$ cat config.mk
export PLATFORM = ihp-sg13g2
export DESIGN_NAME = control_registro_datos
export DESIGN_NICKNAME = d
export VERILOG_FILES = /design/src/rtl/control_registro_datos.sv
export SDC_FILE = /design/constraint.sdc
export NUM_CORES = 1
export LEC_CHECK = 0
export BUFFER_PORTS_ARGS = -buffer_cell sg13g2_buf_2
export CAP_MARGIN = 15
export CORE_MARGIN = 17
export CORE_UTILIZATION = 28
export CTS_BUF_LIST = sg13g2_buf_16
export DETAILED_ROUTE_END_ITERATION = 10
export HOLD_SLACK_MARGIN = 0.15
export PLACE_DENSITY = 0.6
export SLEW_MARGIN = 20
export SYNTH_ARGS = -nofsm -noshare
export SYNTH_HDL_FRONTEND = slang
export SYNTH_SLANG_ARGS = --single-unit
$ cat constraint.sdc
create_clock -name clk -period 1.18 [get_ports clk]
set_input_delay 0.118 -clock clk [delete_from_list [all_inputs] [get_ports clk]]
set_output_delay 0.118 -clock clk [all_outputs]
set_load 0.01 [all_outputs]
$ cat src/rtl/control_registro_datos.sv
// Arbitrates the two-port data register bank between CPU and UART RX, and
// sequences an NBYTES LSB-first UART transmission from a snapshot of reg0.
module control_registro_datos #(
  parameter int NBYTES = 4
) (
  input  logic        clk,
  input  logic        rst,
  input  logic        cpu_req,
  input  logic        cpu_we,
  input  logic [1:0]  cpu_addr,
  input  logic [31:0] cpu_wdata,
  output logic        cpu_ready,
  output logic        cpu_rvalid,
  output logic [31:0] cpu_rdata,
  input  logic        rx_valid,
  input  logic [7:0]  rx_data,
  output logic        rf_wr1,
  output logic [31:0] rf_in1,
  output logic        rf_addr1,
  output logic        rf_wr2,
  output logic [31:0] rf_in2,
  output logic        rf_addr2,
  input  logic [31:0] rf_out,
  input  logic [31:0] rf_out_d0,
  output logic        tx_valid,
  output logic [7:0]  tx_data,
  input  logic        tx_ready,
  output logic        busy,
  output logic        tx_done,
  output logic        rx_overrun
);

  typedef enum logic [1:0] {S_IDLE, S_SNAP, S_SEND, S_DONE} state_t;

  state_t      r_state, w_next;
  logic        r_rvalid, r_rx_pending, r_overrun;
  logic [31:0] r_rdata, r_shift;
  logic [1:0]  r_cnt;

  logic        w_collide, w_acc, w_wr, w_rd, w_ctrl_wr, w_start;
  logic        w_ovr_set, w_ovr_clr, w_hs, w_last;
  logic [31:0] w_rd_mux;

  // A CPU write to reg1 would collide with the RX byte on the same entry; RX wins.
  assign w_collide = cpu_req & cpu_we & (cpu_addr == 2'd1) & rx_valid;
  assign cpu_ready = cpu_req & ~w_collide;
  assign w_acc     = cpu_req & cpu_ready;
  assign w_wr      = w_acc & cpu_we;
  assign w_rd      = w_acc & ~cpu_we;
  assign w_ctrl_wr = w_wr & (cpu_addr == 2'd2);
  assign w_start   = w_ctrl_wr & cpu_wdata[0] & (r_state == S_IDLE);
  assign w_ovr_set = rx_valid & r_rx_pending;
  assign w_ovr_clr = w_ctrl_wr & cpu_wdata[1];
  assign w_hs      = tx_valid & tx_ready;
  assign w_last    = (r_cnt == 2'(NBYTES - 1));

  assign rf_wr1   = w_wr & ~cpu_addr[1];
  assign rf_addr1 = cpu_addr[0];
  assign rf_in1   = rf_wr1 ? cpu_wdata : 32'd0;
  assign rf_wr2   = rx_valid;
  assign rf_addr2 = rx_valid;
  assign rf_in2   = rx_valid ? {24'd0, rx_data} : 32'd0;

  assign cpu_rvalid = r_rvalid;
  assign cpu_rdata  = r_rdata;
  assign rx_overrun = r_overrun;

  always_comb begin
    w_rd_mux = 32'd0;
    case (cpu_addr)
      2'd0, 2'd1: w_rd_mux = rf_out;
      2'd2:       w_rd_mux = {30'd0, r_overrun, busy};
      default:    w_rd_mux = 32'd0;
    endcase
  end

  always_ff @(posedge clk) begin
    if (rst) begin
      r_rvalid     <= 1'b0;
      r_rdata      <= 32'd0;
      r_rx_pending <= 1'b0;
      r_overrun    <= 1'b0;
    end else begin
      r_rvalid <= w_rd;
      if (w_rd)
        r_rdata <= w_rd_mux;
      // A fresh byte keeps pending set even if reg1 is read in the same cycle.
      if (rx_valid)
        r_rx_pending <= 1'b1;
      else if (w_rd && cpu_addr == 2'd1)
        r_rx_pending <= 1'b0;
      if (w_ovr_set)
        r_overrun <= 1'b1;
      else if (w_ovr_clr)
        r_overrun <= 1'b0;
    end
  end

  always_ff @(posedge clk) begin
    if (rst) begin
      r_state <= S_IDLE;
      r_shift <= 32'd0;
      r_cnt   <= 2'd0;
    end else begin
      r_state <= w_next;
      if (r_state == S_SNAP) begin
        r_shift <= rf_out_d0;
        r_cnt   <= 2'd0;
      end else if (r_state == S_SEND && w_hs) begin
        r_shift <= r_shift >> 8;
        r_cnt   <= r_cnt + 2'd1;
      end
    end
  end

  always_comb begin
    w_next   = r_state;
    tx_valid = 1'b0;
    tx_data  = 8'd0;
    tx_done  = 1'b0;
    busy     = 1'b0;
    case (r_state)
      S_IDLE: if (w_start) w_next = S_SNAP;
      S_SNAP: begin
        busy   = 1'b1;
        w_next = S_SEND;
      end
      S_SEND: begin
        busy     = 1'b1;
        tx_valid = 1'b1;
        tx_data  = r_shift[7:0];
        if (w_hs && w_last) w_next = S_DONE;
      end
      S_DONE: begin
        busy    = 1'b1;
        tx_done = 1'b1;
        w_next  = S_IDLE;
      end
      default: w_next = S_IDLE;
    endcase
  end

endmodule

$ cat ihp-sg13g2_excerpts/config.mk
# Some lines of ihp-sg13g2/config.mk
# The design's config.mk overrides what is set with ?=.
export DONT_USE_CELLS += \
sg13g2_lgcp_1 \
sg13g2_sighold \
sg13g2_slgcp_1 \
sg13g2_dfrbp_2
export MIN_ROUTING_LAYER    ?= Metal2
export MAX_ROUTING_LAYER    ?= Metal5
$ cat ihp-sg13g2_excerpts/tech.lef
# Some lines of ihp-sg13g2/lef/sg13g2_tech.lef
LAYER Metal2
  TYPE ROUTING ;
  DIRECTION VERTICAL ;
  PITCH 0.48 ;
  WIDTH 0.20 ;
END Metal2
LAYER Metal3
  TYPE ROUTING ;
  DIRECTION HORIZONTAL ;
  PITCH 0.42 ;
  WIDTH 0.20 ;
END Metal3
LAYER Metal4
  TYPE ROUTING ;
  DIRECTION VERTICAL ;
  PITCH 0.48 ;
  WIDTH 0.20 ;
END Metal4
LAYER Metal5
  TYPE ROUTING ;
  DIRECTION HORIZONTAL ;
  PITCH 0.42 ;
  WIDTH 0.20 ;
END Metal5
# Some lines of ihp-sg13g2/lef/sg13g2_stdcell.lef
SITE CoreSite
  CLASS CORE ;
  SIZE 0.48 BY 3.78 ;
END CoreSite
$ cat ihp-sg13g2_excerpts/setRC.tcl
# Some lines of ihp-sg13g2/setRC.tcl
# kohm/um and pF/um, for estimates until the routed wires are extracted.
set_layer_rc -layer Metal2 -resistance 2.53519E-03 -capacitance 1.69121E-04
set_layer_rc -layer Metal3 -resistance 1.54329E-03 -capacitance 1.82832E-04
set_layer_rc -layer Metal4 -resistance 6.31424E-04 -capacitance 1.66454E-04
set_layer_rc -layer Metal5 -resistance 6.84051E-04 -capacitance 8.57431E-05
set_wire_rc -signal -resistance 2.07259E-03 -capacitance 1.73072E-04
set_wire_rc -clock -resistance 2.48603E-03 -capacitance 1.44812E-04
$ cat ihp-sg13g2_excerpts/cells.lib
/* An excerpt, not the whole library; the values are those that the flow read. It holds, for a
   selection of cell families, the type with the most total area after synthesis of the first run.
   It also covers part of the worst setup path after layout of the first run. Some of that path's
   arcs have their delay table, with only the index points near the path's slews and loads. Where
   several tables fit an arc's edges, the slowest sets its delay; tables that set no delay on this
   path are left out. Everything else is left out. */
/* ihp-sg13g2/lib/sg13g2_stdcell_typ_1p20V_25C.lib */
library (sg13g2_stdcell_typ_1p20V_25C) {
  delay_model : table_lookup;
  capacitive_load_unit (1,pf);
  leakage_power_unit : "1pW";
  time_unit : "1ns";
  voltage_unit : "1V";
  nom_temperature : 25;
  nom_voltage : 1.2;
  operating_conditions (sg13g2_stdcell_typ_1p20V_25C) {
    process : 1;
    temperature : 25;
    voltage : 1.2;
  }
  lu_table_template (TIMING_DELAY_7x7ds1) {
    variable_1 : input_net_transition;
    variable_2 : total_output_net_capacitance;
  }
  cell (sg13g2_a21o_1) {
    area : 12.7008;
    cell_leakage_power : 158.296;
    pin (X) {
      direction : "output";
      function : "((A1*A2)+B1)";
      max_capacitance : 0.3;
      timing () {
        related_pin : "B1";
        timing_sense : positive_unate;
        timing_type : combinational;
        when : "(A1 * !A2)";
        cell_rise (TIMING_DELAY_7x7ds1) {
          index_1 ("0.0186, 0.0966, 0.174");
          index_2 ("0.001, 0.0234");
          values ( \
            "0.0528939, 0.119182", \
            "0.0869486, 0.154797", \
            "0.1082, 0.178382" \
          );
        }
      }
    }
    pin (A1) {
      direction : "input";
      capacitance : 0.00271758;
    }
    pin (A2) {
      direction : "input";
      capacitance : 0.00280734;
    }
    pin (B1) {
      direction : "input";
      capacitance : 0.00263163;
    }
  }
  cell (sg13g2_and2_1) {
    area : 9.072;
    cell_leakage_power : 137.61;
    pin (X) {
      direction : "output";
      function : "(A*B)";
      max_capacitance : 0.3;
    }
    pin (A) {
      direction : "input";
      capacitance : 0.00254256;
    }
    pin (B) {
      direction : "input";
      capacitance : 0.00253612;
    }
  }
  cell (sg13g2_and3_1) {
    area : 12.7008;
    pin (X) {
      direction : "output";
      function : "(A*B*C)";
      max_capacitance : 0.3;
      timing () {
        related_pin : "B";
        timing_sense : positive_unate;
        timing_type : combinational;
        cell_rise (TIMING_DELAY_7x7ds1) {
          index_1 ("0.0186, 0.0966, 0.174");
          index_2 ("0.001, 0.0234");
          values ( \
            "0.0991048, 0.174572", \
            "0.129781, 0.205969", \
            "0.152556, 0.230409" \
          );
        }
      }
    }
    pin (A) {
      direction : "input";
      capacitance : 0.00253572;
    }
    pin (B) {
      direction : "input";
      capacitance : 0.00251441;
    }
    pin (C) {
      direction : "input";
      capacitance : 0.00252248;
    }
  }
  cell (sg13g2_buf_1) {
    area : 7.2576;
    cell_leakage_power : 110.317;
    pin (X) {
      direction : "output";
      function : "A";
      max_capacitance : 0.3;
    }
    pin (A) {
      direction : "input";
      capacitance : 0.00226339;
    }
  }
  cell (sg13g2_buf_2) {
    area : 9.072;
    pin (X) {
      direction : "output";
      function : "A";
      max_capacitance : 0.6;
      timing () {
        related_pin : "A";
        timing_sense : positive_unate;
        timing_type : combinational;
        cell_rise (TIMING_DELAY_7x7ds1) {
          index_1 ("0.0966, 0.174");
          index_2 ("0.001, 0.0468");
          values ( \
            "0.0935084, 0.164723", \
            "0.117733, 0.190429" \
          );
        }
        cell_fall (TIMING_DELAY_7x7ds1) {
          index_1 ("0.0186, 0.0966");
          index_2 ("0.001, 0.0468");
          values ( \
            "0.0610477, 0.122568", \
            "0.0973287, 0.160149" \
          );
        }
      }
    }
    pin (A) {
      direction : "input";
      capacitance : 0.00261926;
    }
  }
  cell (sg13g2_dfrbpq_1) {
    area : 48.9888;
    cell_leakage_power : 510.516;
    pin (Q) {
      direction : "output";
      function : "IQ";
      max_capacitance : 0.3;
    }
    pin (CLK) {
      direction : "input";
      capacitance : 0.00276968;
    }
    pin (D) {
      direction : "input";
      capacitance : 0.00141962;
    }
    pin (RESET_B) {
      direction : "input";
      capacitance : 0.00508666;
    }
    ff (IQ,IQN) {
      clear : "RESET_B'";
      clocked_on : "CLK";
      next_state : "D";
    }
  }
  cell (sg13g2_dlygate4sd3_1) {
    area : 16.3296;
    pin (X) {
      direction : "output";
      function : "A";
      max_capacitance : 0.3;
      timing () {
        related_pin : "A";
        timing_sense : positive_unate;
        timing_type : combinational;
        cell_fall (TIMING_DELAY_7x7ds1) {
          index_1 ("0.0186, 0.0966");
          index_2 ("0.001, 0.0234");
          values ( \
            "0.35893, 0.437052", \
            "0.402075, 0.480173" \
          );
        }
      }
    }
    pin (A) {
      direction : "input";
      capacitance : 0.00150175;
    }
  }
  cell (sg13g2_inv_1) {
    area : 5.4432;
    pin (Y) {
      direction : "output";
      function : "!(A)";
      max_capacitance : 0.3;
      timing () {
        related_pin : "A";
        timing_sense : negative_unate;
        timing_type : combinational;
        cell_rise (TIMING_DELAY_7x7ds1) {
          index_1 ("0.0186, 0.0966, 0.174");
          index_2 ("0.001, 0.0234, 0.039");
          values ( \
            "0.0205647, 0.0848969, 0.128137", \
            "0.0398334, 0.127379, 0.172342", \
            "0.0494593, 0.16103, 0.211237" \
          );
        }
      }
    }
    pin (A) {
      direction : "input";
      capacitance : 0.00286745;
    }
  }
}
* Word-level counts from Yosys, hierarchy flattened
Cells that the tools add are included.
Cells by class: shift operators 0, multiply operators 0, equality and inequality tests 8, bitwise logic cells 17, divide/modulo/power cells 0, multiplexer cells 16, reduce and logical (&&, ||, !) cells 12, $lt $le $gt $ge 0, $add $sub $neg 1
Operator list (number):
- $mux 32 | 3
- $pmux 32 s2 | 1
- $mux 8 | 2
- $and 1x1->1 | 14
- $eq 2x2->1 const B | 4
- $pmux 2 s4 | 1
- $mux 1 | 7
- $reduce_bool 2->1 | 3
- $eq 2x1->1 const B | 2
- $logic_not 2->1 | 2
- $mux 2 | 2
- $reduce_or 2->1 | 2
- $logic_and 1x1->1 | 3
- $not 1->1 | 3
- $reduce_or 3->1 | 1
- $add 2x1->2 const B | 1
- $ne 2x1->1 const B | 1
- $ne 2x2->1 const B | 1
- $reduce_and 2->1 | 1
Word-level totals: memories 0, input port bits 112, memory bits (writable) 0, latch bits 0, memory bits (read-only) 0, register bits 71

* Depth between registers and ports, before layout
Gate-level depths: netlist of the first run.
depth in word-level cells 12, mapped depth 7

* Least setup slack after synthesis of the first run
OpenSTA, ideal clock, no wires.
path kind flip-flop to flip-flop, start point register r_state[1], end point register r_shift[0], data arrival time 804 ps, stages on the path, launching flop included 7, buffers on the path 3, path slack 245 ps, cells stage by stage dfrbpq_1 -> buf_8 -> nor2b_1 -> and2_1 -> buf_8 -> buf_8 -> a221oi_1
On the way: cells in the longest elaborated chain, start to end 5
RTL lines:
- start: declaration | line 35 | state_t r_state, w_next;
- start signal: assignment | line 105 | r_state <= w_next;
- $eq 2x2->1 | line 122 | case (r_state)
- $mux 1 | line 122
- named net tx_valid | line 25 | output logic tx_valid,
- $and 1x1->1 | line 54 | assign w_hs = tx_valid & tx_ready;
- $logic_and 1x1->1 | line 109 | end else if (r_state == S_SEND && w_hs) begin
- $reduce_bool 2->1 (no source line)
- end signal: assignment | line 107 | r_shift <= rf_out_d0;
- end signal: assignment | line 110 | r_shift <= r_shift >> 8;
- end: declaration | line 37 | logic [31:0] r_rdata, r_shift;
The timed path passes the listed nets, and every way through them passes these cells. A chain may end at the register's enable or synchronous reset.

* Use of the excerpt's cells after synthesis of the first run
Instances and area:
- dfrbpq_1 | number 71, area 3478.2 µm²
- and2_1 | number 47, area 426.4 µm²
- a21o_1 | number 30, area 381.0 µm²
- and3_1 | number 30, area 381.0 µm²
- buf_1 | number 44, area 319.3 µm²
- inv_1 | number 38, area 206.8 µm²
- buf_2 | number 5, area 45.4 µm²
- other types (20) | number 135, area 1511.3 µm²
- all cells | number 400, area 6749.5 µm²

* Slew, load and delay along the final worst setup path of the first run
Loads are pin plus wire capacitance. Wire resistance can move a delay away from a plain table lookup.
Start of the path: path kind input port to flip-flop, input arrival 0.1180 ns
Arc by arc:
- dlygate4sd3_1 | arc A to X, transitions fall to fall, input wire delay 0.0000 ns, input transition 0.0001 ns, load 0.0052 pF, cell delay 0.3633 ns
- buf_2 | arc A to X, transitions fall to fall, input wire delay 0.0000 ns, input transition 0.0429 ns, load 0.0279 pF, cell delay 0.1083 ns
- inv_1 | arc A to Y, transitions fall to rise, input wire delay 0.0006 ns, input transition 0.0551 ns, load 0.0253 pF, cell delay 0.1097 ns
- buf_2 | arc A to X, transitions rise to rise, input wire delay 0.0001 ns, input transition 0.1102 ns, load 0.0259 pF, cell delay 0.1364 ns
- buf_1 | arc A to X, transitions rise to rise, input wire delay 0.0004 ns, input transition 0.0643 ns, load 0.0280 pF, cell delay 0.1479 ns
- and3_1 | arc B to X, transitions rise to rise, input wire delay 0.0004 ns, input transition 0.1202 ns, load 0.0053 pF, cell delay 0.1516 ns
- a21o_1 | arc B1 to X, transitions rise to rise, input wire delay 0.0001 ns, input transition 0.0412 ns, load 0.0040 pF, cell delay 0.0716 ns
End of the path: data arrival time 1.2085 ns, required time 1.2722 ns, path slack 0.0637 ns

==> results of run 1 <==
## cells by family (layout without fill, tap and decap cells)
group	count (synthesis)	count (layout)	synth area share, %
and+or+nand+nor	128	128	18.6
AOI/OAI and AO/OA	102	102	17.3
buffers and inverters	97	377	12.3
DFF	71	71	51.5
other	2	95	0.215
## routing by layer
metal / global-route usage (%) / wire length [um] / vias to the layer above
Metal3: 12.1 / 9060 / 37
Metal1: - / - / 2037
Metal2: 17.5 / 10300 / 1707
Metal5: 0 / 0 / -
Metal4: 0 / 165 / 0
## worst min path at each step
stage	from	endpoint	slack, ns	depth (start not counted)
after global placement	r_shift[9]$_SDFFE_PP0P_	r_shift[1]$_SDFFE_PP0P_	0.29	2
after CTS	rf_out[1]	cpu_rdata[1]$_SDFFE_PP0P_	0.15	3
after floorplan	rf_out_d0[24]	r_shift[24]$_SDFFE_PP0P_	0.22	2
after detailed placement	rf_out_d0[28]	r_shift[28]$_SDFFE_PP0P_	0.29	3
after global routing	rf_out[1]	cpu_rdata[1]$_SDFFE_PP0P_	0.18	3
final	rf_out[1]	cpu_rdata[1]$_SDFFE_PP0P_	0.16	3
## through the flow
stage                     instances  cell area, um^2  setup WS [ns]  hold slack (ns)  util [%]
after global placement          679             8980          0.182            0.290      38.4
after detailed placement        679             8980          0.176            0.294      38.4
final                           773            10900         0.0637            0.159      46.8
after CTS                       771            10900         0.0230            0.153      46.6
after floorplan                 493             7420          0.245            0.220         -
after global routing            773            10900        0.00123            0.179      46.8
## layout by cell type, fill, tap and decap left out
cell | netlist | routed
nand3b_1 | 2 | 2
a21oi_1 | 17 | 16
nor2b_2 | 0 | 1
a221oi_1 | 24 | 24
nor2_1 | 10 | 9
and3_1 | 30 | 30
tielo | 1 | 24
o21ai_1 | 28 | 28
buf_8 | 6 | 3
buf_4 | 2 | 2
a21o_1 | 30 | 30
nor2_2 | 0 | 1
nor2b_1 | 6 | 5
tiehi | 1 | 71
and2_1 | 47 | 47
or2_1 | 1 | 1
nand3_1 | 10 | 10
inv_1 | 38 | 47
nand4_1 | 3 | 3
a21oi_2 | 0 | 1
a22oi_1 | 3 | 3
buf_1 | 44 | 33
buf_2 | 5 | 209
dfrbpq_1 | 71 | 71
nand2_1 | 13 | 13
nor3_1 | 1 | 1
buf_16 | 2 | 17
and4_1 | 1 | 1
dlygate4sd3_1 | 0 | 66
nor3_2 | 1 | 1
nand2b_1 | 3 | 3
## synthesized netlist by cell type (2+ instances only)
master	n	area, um^2
nand2b_1	3	27.2
buf_16	2	90.7
nand3b_1	2	25.4
a21o_1	30	381
buf_4	2	29.0
nor2b_1	6	54.4
a22oi_1	3	32.5
buf_1	44	319
a221oi_1	24	348
nand3_1	10	90.7
buf_2	5	45.4
nand4_1	3	32.7
inv_1	38	207
dfrbpq_1	71	3480
a21oi_1	17	154
buf_8	6	142
o21ai_1	28	254
and2_1	47	426
nand2_1	13	94.3
and3_1	30	381
nor2_1	10	72.6
## power breakdown
part	internal, uW	switching (uW)
clock network	2100	838
logic	322	252
registers	3340	18.5
## area by class of cell
| cell class | instances | area, um^2 |
|---|---|---|
| Sequential cell | 71 | 3480 |
| Multi-Input combinational cell | 230 | 2440 |
| Clock inverter | 9 | 49.0 |
| Fill cell | 1365 | 12400 |
| Tie cell | 95 | 689 |
| Timing Repair Buffer | 313 | 3310 |
| Inverter | 38 | 207 |
| Clock buffer | 17 | 771 |
## state kept, by name, indices dropped and copies added, names as in the netlist
signal	cells
cpu_rdata	32
r_shift	32
r_cnt	2
r_state	2
cpu_rvalid	1
r_rx_pending	1
rx_overrun	1
## timing repair
action | 4_1_cts | 5_1_grt
gates resized for setup | 1 | 12
gates cloned | 0 | 0
hold buffers | 66 | 0
hold endpoints to repair | 66 | 0
endpoints found under the setup margin | 8 | 25
## worst max-delay path, delay by kind of cell
kind	cells	cell delay [ns]
buffers and inverters	5	0.87
and+or+nand+nor	1	0.15
AOI/OAI and AO/OA	1	0.07
==> summary.txt, run 1 <==
Clock tree
  • Skew-Pair Late Insertion Delay: 0.21 ns
  • CTS tree: built
  • CTS clk-pin slew, worst paths: 0.02 ns
  • CTS root buf: buf_16
  • Htree depth: 4
  • Sink Count: 71
  • Clock buffer depth: 2
  • CTS Buf Count: 17
  • Post-CTS Setup Inserts: 0

GRT
  • Total congestion overflow: 0
  • Antenna violations before repair: 0
  • All-Layer GR Usage: 7.26%
  • Vias in the first global route: 4206
  • Largest net degree at the start of global routing: 17
  • Global-route wire length before repair: 29.4 mm

Floorplanning
  • Starting density of the core: 28.9%
  • Full die area: 35800 um^2
  • TAP cells: 0
  • I/O Pins: 226
  • Die H: 189 um
  • Die X: 189 um
  • Core Region: 23400 um^2
  • Row count: 40

Worst setup path
  • CP startpoint: rst
  • Critical path type: in2reg
  • Worst Setup End Kind: flip-flop
  • Crit path required time: 1.27 ns
  • R2r worst-path depth: 5
  • Critical Path Start Type: primary input
  • Crit path top cell by count: buf_2
  • Slowest stage delay, CP: 0.36 ns
  • CP max-delay cell: dlygate4sd3_1
  • Register-to-register setup slack: 0.21 ns
  • Reg2reg start: r_state[1]$_SDFFE_PP0P_
  • Crit path cell chain: dlygate4sd3_1 -> buf_2 -> inv_1 -> buf_2 -> buf_1 -> and3_1 -> a21o_1
  • CP arrival: 1.21 ns
  • R2R Path End: r_shift[8]$_SDFFE_PP0P_
  • Critical-path maximum fanout: 7
  • Critical Path End: cpu_rdata[14]$_SDFFE_PP0P_

Job
  • Max cap viols: 0

Pwr
  • Pwr Density: 627 nW/um^2
  • Static Leak: 0.866 uW
  • VDD IR max: 0.00846 V
  • Total power: 6870 uW

STA
  • Worst Skew: 0.00800 ns
  • Max-fanout violation count: 1
  • Slew Limit Fails: 0
  • Final Critical Period: 1.12 ns
  • FMAX: 896 MHz
  • Max-slew headroom: 86.3%
  • Fin crit share: 94.6%
  • Final Hold Viols: 0
  • Slew @ Worst Pin: 0.344 ns
  • RSZ-0062 raised after global routing: false
  • Final Setup Violations: 0
  • Final TNS setup: 0 ns

Place
  • Final HPWL DP: 15.6 mm
  • Port bufs: 201
  • GPL Wtd Cong: 0.608

Route
  • DR DRC count: 0
  • Routed WL: 19.6 mm
  • Final ANT Viol Nets: 0
  • Drt pass-1 iters: 4
  • DR vias: 3781
  • Vias/cell: 4.89
  • Initial DRC Count: 142
  • Drt wl/cell: 25.3 um

Synthesis
  • Syn avg cell area: 16.9 um^2
  • Post-synth cell types: 27
  • Synth warn: 1
  • Yosys reg bits: 71
  • Seq/Total Area, Yosys: 51.5%
  • Post-synthesis cell area: 6750 um^2
  • Ys flop type: dfrbpq_1
  • Synth Instances: 400

Finish
  • Total inserted antenna cells: 0
  • Fin nets: 878
  • Area delta synth->final: 62.2%
  • Layout cell share with drive strength beyond 1: 30.4%

Worst hold path
  • Hold Crit Class: in2reg

Status
  • Failing checks: fanout limit
  • Status: finished, violations left
Power figures use the tool's default switching activity.
==> run 2: changes to the inputs <==
==> constraint.sdc (replaced) <==
create_clock -name clk -period 1.18 [get_ports clk]
set_input_delay 0.354 -clock clk [delete_from_list [all_inputs] [get_ports clk]]
set_output_delay 0.354 -clock clk [all_outputs]
set_load 0.01 [all_outputs]
==> run 2 against run 1 <==
  * The run ends with fanout limit, setup timing unresolved
  * Combinational power is 15% lower
  * Maximum frequency is 16% lower
  * Clock power hardly changed
  * Sequential power hardly changed
  * Critical path type is now in2out
==> summary.txt, run 2 (synthesis results as in run 1) <==
Worst hold path
  • Worst Hold Endpoint: r_shift[26]$_SDFFE_PP0P_
  • HP Start: r_shift[26]$_SDFFE_PP0P_
  • Hold Crit Class: reg2reg
  • Hold path cells: 2 (-1)

Clock tree
  • Skew-Pair Late Insertion Delay: 0.22 ns (about the same)
  • CTS root buf: buf_16
  • Clock buffer depth: 2 (unchanged)
  • CTS Hold Buffers Added: 0 (-100%)
  • CTS clk-pin slew, worst paths: 0.02 ns (about the same)
  • Htree depth: 4 (unchanged)
  • CTS Buf Count: 17 (unchanged)
  • Sink Count: 71 (unchanged)
  • CTS tree: built

Worst setup path
  • R2r worst-path depth: 5 (unchanged)
  • Crit path cell chain: buf_16 -> nand3b_1 -> a21oi_2 -> buf_1 -> buf_8 -> and2_1 -> buf_2
  • Slowest stage delay, CP: 0.11 ns (-0.25 ns)
  • CP max-delay cell: nand3b_1
  • Crit path max-delay family: buffers and inverters
  • Buf/Inv on CP: 4 (-1)
  • Critical-path maximum fanout: 8 (+1)
  • Crit path required time: 0.83 ns (-0.44 ns)
  • Worst Setup End Kind: primary output
  • Critical Path Start Type: primary input
  • CP arrival: 0.98 ns (-0.23 ns)
  • Register-to-register setup slack: 0.17 ns (-0.04 ns)
  • Critical path type: in2out
  • R2R Path End: r_shift[7]$_SDFFE_PP0P_
  • Reg2reg start: r_state[1]$_SDFFE_PP0P_

STA
  • FMAX: 750 MHz (-16%)
  • Final Critical Period: 1.33 ns (+0.217 ns)
  • Slew @ Worst Pin: 0.186 ns (-0.159 ns)
  • Hold Slack: 0.298 ns (+0.139 ns)
  • Slew Limit Fails: 0 (unchanged)
  • RSZ-0062 raised after global routing: true
  • Final Hold Viols: 0 (unchanged)
  • Worst Skew: 0.0115 ns (+0.00346 ns)
  • Max-fanout violation count: 1 (unchanged)
  • Final TNS setup: -4.35 ns (-4.35 ns)
  • Final Setup Violations: 33 (+33)
  • Fin crit share: 113% (+18 points)
  • Max-slew headroom: 92.6% (+6.3 points)
  • Final setup margin: -0.154 ns (-0.217 ns)

GRT
  • Total congestion overflow: 0 (unchanged)
  • All-Layer GR Usage: 6.87% (-0.39 points)
  • Antenna violations before repair: 0 (unchanged)
  • Largest net degree at the start of global routing: 17 (unchanged)
  • Global-route wire length before repair: 27.2 mm (-7.6%)
  • Vias in the first global route: 3900 (-7.3%)

Finish
  • Total inserted antenna cells: 0 (unchanged)
  • Area delta synth->final: 53.7%
  • Commonest non-fill, non-tap cells in the layout: buf_2, tiehi, dfrbpq_1
  • Commonest non-fill, non-tap cell in the layout: buf_2
  • Final Cell Area: 10400 um^2 (-5.2%)
  • Fin nets: 831 (-5.4%)
  • Layout cell share with drive strength beyond 1: 37.1% (+6.7 points)

Route
  • DR vias: 3439 (-9.0%)
  • Final ANT Viol Nets: 0 (unchanged)
  • Routed WL: 18.4 mm (-6.2%)
  • Initial DRC Count: 135 (-4.9%)
  • Vias/cell: 4.74 (-3.2%)
  • Drt pass-1 iters: 4 (unchanged)
  • DR DRC count: 0 (unchanged)
  • Drt wl/cell: 25.3 um (-0.15%)

Place
  • GPL Wtd Cong: 0.640 (+5.3%)
  • Port bufs: 201 (unchanged)
  • Placed instance area: 9280 um^2 (+3.3%)
  • Final HPWL DP: 15.3 mm (-1.3%)
  • Pre-CTS WS: -0.183 ns (-0.359 ns)

Pwr
  • Static Leak: 0.883 uW (+1.9%)
  • Pwr Density: 654 nW/um^2 (+4.3%)
  • VDD IR max: 0.00883 V (+4.3%)
  • Total power: 6790 uW (-1.1%)

Status
  • Failing checks: fanout limit, setup timing
  • Status: finished, violations left

Floorplanning
  • Die H: 189 um (unchanged)
  • Die X: 189 um (unchanged)
  • TAP cells: 0 (unchanged)
  • I/O Pins: 226 (unchanged)
  • Starting density of the core: 28.9% (unchanged)
  • Core Region: 23400 um^2 (unchanged)
  • Row count: 40 (unchanged)
  • Full die area: 35800 um^2 (unchanged)

Job
  • Max cap viols: 0 (unchanged)
## run 2: changes by cell type in the layout (fill, tap and decap cells not counted), moves of 5 or more
| cell | delta |
|---|---|
| dlygate4sd3_1 | -66 |
| buf_2 | +6 |
| nor2_1 | -7 |
| nor2_2 | +7 |
| buf_1 | -5 |
| buf_8 | +15 |
## run 2: layer usage
layer	up-vias	wire length (um)	GRT usage (%)
Metal1	1941	-	-
Metal2	1476	10100	17.1
Metal3	22	8150	11.0
Metal4	0	77	0
Metal5	-	0	0
## run 2: layout make-up
cell class	instances	area, um^2
fill	1446	13000
sequential	71	3480
timing repair buffer	266	2710
multi-input combinational	230	2460
clock buffer	17	771
tie	95	689
inverter	38	209
clock inverter	9	49.0
## run 2: worst reg2reg max path: stages, from the launching register on
cell	delay [ns]
dfrbpq_2	0.19
nor2b_2	0.12
buf_1	0.10
and2_1	0.19
buf_1	0.16
a221oi_1	0.12
## run 2: repair_timing
action                                 CTS  global route
setup buffers                            3             3
setup endpoints to repair               49            51
endpoints found under the hold margin    0             0
pin swaps                               28             3
gates cloned                             0             0
resized for setup                       18            16
## run 2: power by group
part           switching, uW  total [uW]  internal [uW]
Sequential              17.3        3350           3340
Clock                    852        2950           2100
Combinational            235         486            250
## run 2: stage by stage
stage	instances	util (%)
after floorplan	493	-
after global placement	696	39.7
after detailed placement	696	39.7
after CTS	725	44.0
after global routing	726	44.4
final	726	44.4
## run 2: how the worst max path moves through the flow
stage,startpoint,end,slack [ns],cells past startpoint
6_report,cpu_addr[1],rf_in1[17],-0.15,7
5_1_grt,cpu_addr[1],rf_in1[23],-0.20,7
4_1_cts,cpu_addr[1],rf_in1[7],-0.16,7
3_5_place_dp,cpu_addr[1],rf_in1[12],-0.18,6
3_3_place_gp,cpu_addr[1],rf_in1[5],-0.17,7
2_1_floorplan,cpu_addr[1],rf_in1[22],0.005,4
==> run 3: changes to the inputs <==
Settings changed: CORE_UTILIZATION 28 to 35, PLACE_DENSITY 0.6 to 0.71.
==> run 3 against run 2 <==
  * The run still ends with fanout limit, setup timing unresolved
  * First-iteration DRC count increased by 24%
  * Combinational power fell by 3%
  * Hold slack hardly changed
  * Largest power group unchanged
==> summary.txt, run 3 (synthesis results as in run 1) <==
Status
  • Status: finished, violations left
  • Failing checks: fanout limit, setup timing

Route
  • Drt wl/cell: 25.2 um (-0.50%)
  • Drt pass-1 iters: 4 (unchanged)
  • Final ANT Viol Nets: 0 (unchanged)
  • Routed WL: 18.5 mm (+0.59%)
  • WL Metal2: 10.3 mm (+1.8%)
  • WL Metal4: 175 um (+130%)
  • Vias/cell: 4.90 (+3.5%)
  • DR vias: 3597 (+4.6%)
  • Initial DRC Count: 167 (+24%)
  • DR DRC count: 0 (unchanged)
  • WL Metal3: 7.98 mm (-2.0%)

Worst setup path
  • Crit path required time: 0.83 ns (about the same)
  • Critical Path Start Type: primary input
  • Critical-path maximum fanout: 7 (-1)
  • CP arrival: 1.00 ns (+0.02 ns)
  • Critical path type: in2out
  • Worst Setup End Kind: primary output

Place
  • GPL Wtd Cong: 0.609 (-4.8%)
  • Final HPWL DP: 15.0 mm (-2.2%)
  • Port bufs: 201 (unchanged)

Finish
  • Area delta synth->final: 52.9%
  • Fin nets: 839 (+0.96%)
  • Post-route core utilization: 54.9% (+10 points)
  • Total inserted antenna cells: 0 (unchanged)
  • Layout cell share with drive strength beyond 1: 35.0% (-2.0 points)
  • Commonest non-fill, non-tap cells in the layout: buf_2, tiehi, dfrbpq_1
  • Commonest non-fill, non-tap cell in the layout: buf_2

Clock tree
  • CTS clk-pin slew, worst paths: 0.02 ns (about the same)
  • CTS Buf Count: 17 (unchanged)
  • Clock buffer depth: 2 (unchanged)
  • Skew-Pair Late Insertion Delay: 0.21 ns (about the same)
  • Sink Count: 71 (unchanged)
  • CTS root buf: buf_16
  • CTS Hold Buffers Added: 0 (unchanged)
  • Htree depth: 4 (unchanged)
  • CTS tree: built

STA
  • Final setup margin: -0.178 ns (-0.0240 ns)
  • Fin crit share: 115% (+2.0 points)
  • Slew Limit Fails: 0 (unchanged)
  • Slew @ Worst Pin: 0.173 ns (-0.0130 ns)
  • Final Hold Viols: 0 (unchanged)
  • Final Critical Period: 1.36 ns (+0.0240 ns)
  • Max-slew headroom: 93.1% (+0.52 points)
  • Worst Skew: 0.00911 ns (-0.00235 ns)
  • Final Setup Violations: 35 (+6.1%)
  • RSZ-0062 raised after global routing: true
  • FMAX: 737 MHz (-1.8%)
  • Max-fanout violation count: 1 (unchanged)
  • Final TNS setup: -5.48 ns (-1.13 ns)

Floorplanning
  • Starting density of the core: 35.9% (+7.0 points)
  • Die H: 173 um (-8.7%)
  • Row count: 36 (-10%)
  • Core Region: 18800 um^2 (-20%)
  • I/O Pins: 226 (unchanged)
  • Die X: 173 um (-8.7%)
  • TAP cells: 0 (unchanged)
  • Full die area: 29900 um^2 (-17%)

Job
  • Max cap viols: 0 (unchanged)

GRT
  • Global-route wire length before repair: 27.7 mm (+1.7%)
  • Antenna violations before repair: 0 (unchanged)
  • All-Layer GR Usage: 8.21% (+1.3 points)
  • Largest net degree at the start of global routing: 17 (unchanged)
  • Total congestion overflow: 0 (unchanged)
  • Vias in the first global route: 3950 (+1.3%)

Pwr
  • VDD IR max: 0.0113 V (+28%)
  • Static Leak: 0.601 uW (-32%)
  • Pwr Density: 658 nW/um^2 (+0.50%)

Worst hold path
  • Hold Crit Class: reg2reg
==> run 3: changes by cell type in the layout (fill, tap and decap cells not counted) <==
cell / before / now
buf_2: 215 / 211
dfrbpq_2: 2 / 1
buf_1: 28 / 47
dfrbpq_1: 69 / 70
buf_8: 18 / 12
buf_4: 3 / 2
==> run 3: metal layers <==
layer	part of all wire (%)	track usage (%)	vias up
Metal1	-	-	1958
Metal2	56	20.9	1601
Metal3	43	12.9	38
Metal4	0.95	0.0601	0
Metal5	0	0	-
==> run 3: layout make-up <==
class,count,area (um^2)
inverter,38,209
clock inverter,9,49.0
multi-input combinational,230,2460
tie,95,689
fill,1068,8490
sequential,71,3480
timing repair buffer,274,2660
clock buffer,17,771
==> run 3: per-stage QoR <==
| step | total power, uW | worst slack, ns | cell area (um^2) | hold WS (ns) | instances |
|---|---|---|---|---|---|
| global route | 6990 | -0.217 | 10300 | 0.293 | 734 |
| detailed placement | 3810 | -0.261 | 9160 | 0.290 | 696 |
| global placement | 3800 | -0.226 | 9160 | 0.285 | 696 |
| floorplan | 3580 | 0.00468 | 7440 | 0.277 | 493 |
| CTS | 6830 | -0.151 | 10200 | 0.297 | 723 |
| finish | 6790 | -0.178 | 10300 | 0.297 | 734 |
==> run 3: final timing paths <==
path,startpoint,endpoint,cells after the start,slack [ns]
max,cpu_addr[1],rf_in1[13],7,-0.18
min,r_shift[25]$_SDFFE_PP0P_,r_shift[25]$_SDFFE_PP0P_,2,0.30
max reg2reg,r_state[1]$_SDFFE_PP0P_,r_state[1]$_SDFFE_PP0P_,13,-0.05
min reg2reg,r_shift[25]$_SDFFE_PP0P_,r_shift[25]$_SDFFE_PP0P_,2,0.30
==> run 3: worst max-delay path, cell delays in order <==
cell      delay [ns]
buf_16          0.06
nand3b_1        0.12
a21oi_2         0.10
buf_8           0.12
buf_2           0.09
and2_1          0.09
buf_2           0.08
==> run 3: repair_timing <==
action / CTS / global route
endpoints found under the setup margin: 51 / 48
pin swaps: 12 / 2
gates resized for setup: 22 / 11
setup buffers: 1 / 12
==> run 3: where the power goes <==
| part | switching (uW) | total [uW] | internal [uW] |
|---|---|---|---|
| combinational | 234 | 472 | 237 |
| sequential | 17.1 | 3350 | 3340 |
| clock | 862 | 2960 | 2100 |
| total | 1110 | 6790 | 5670 |
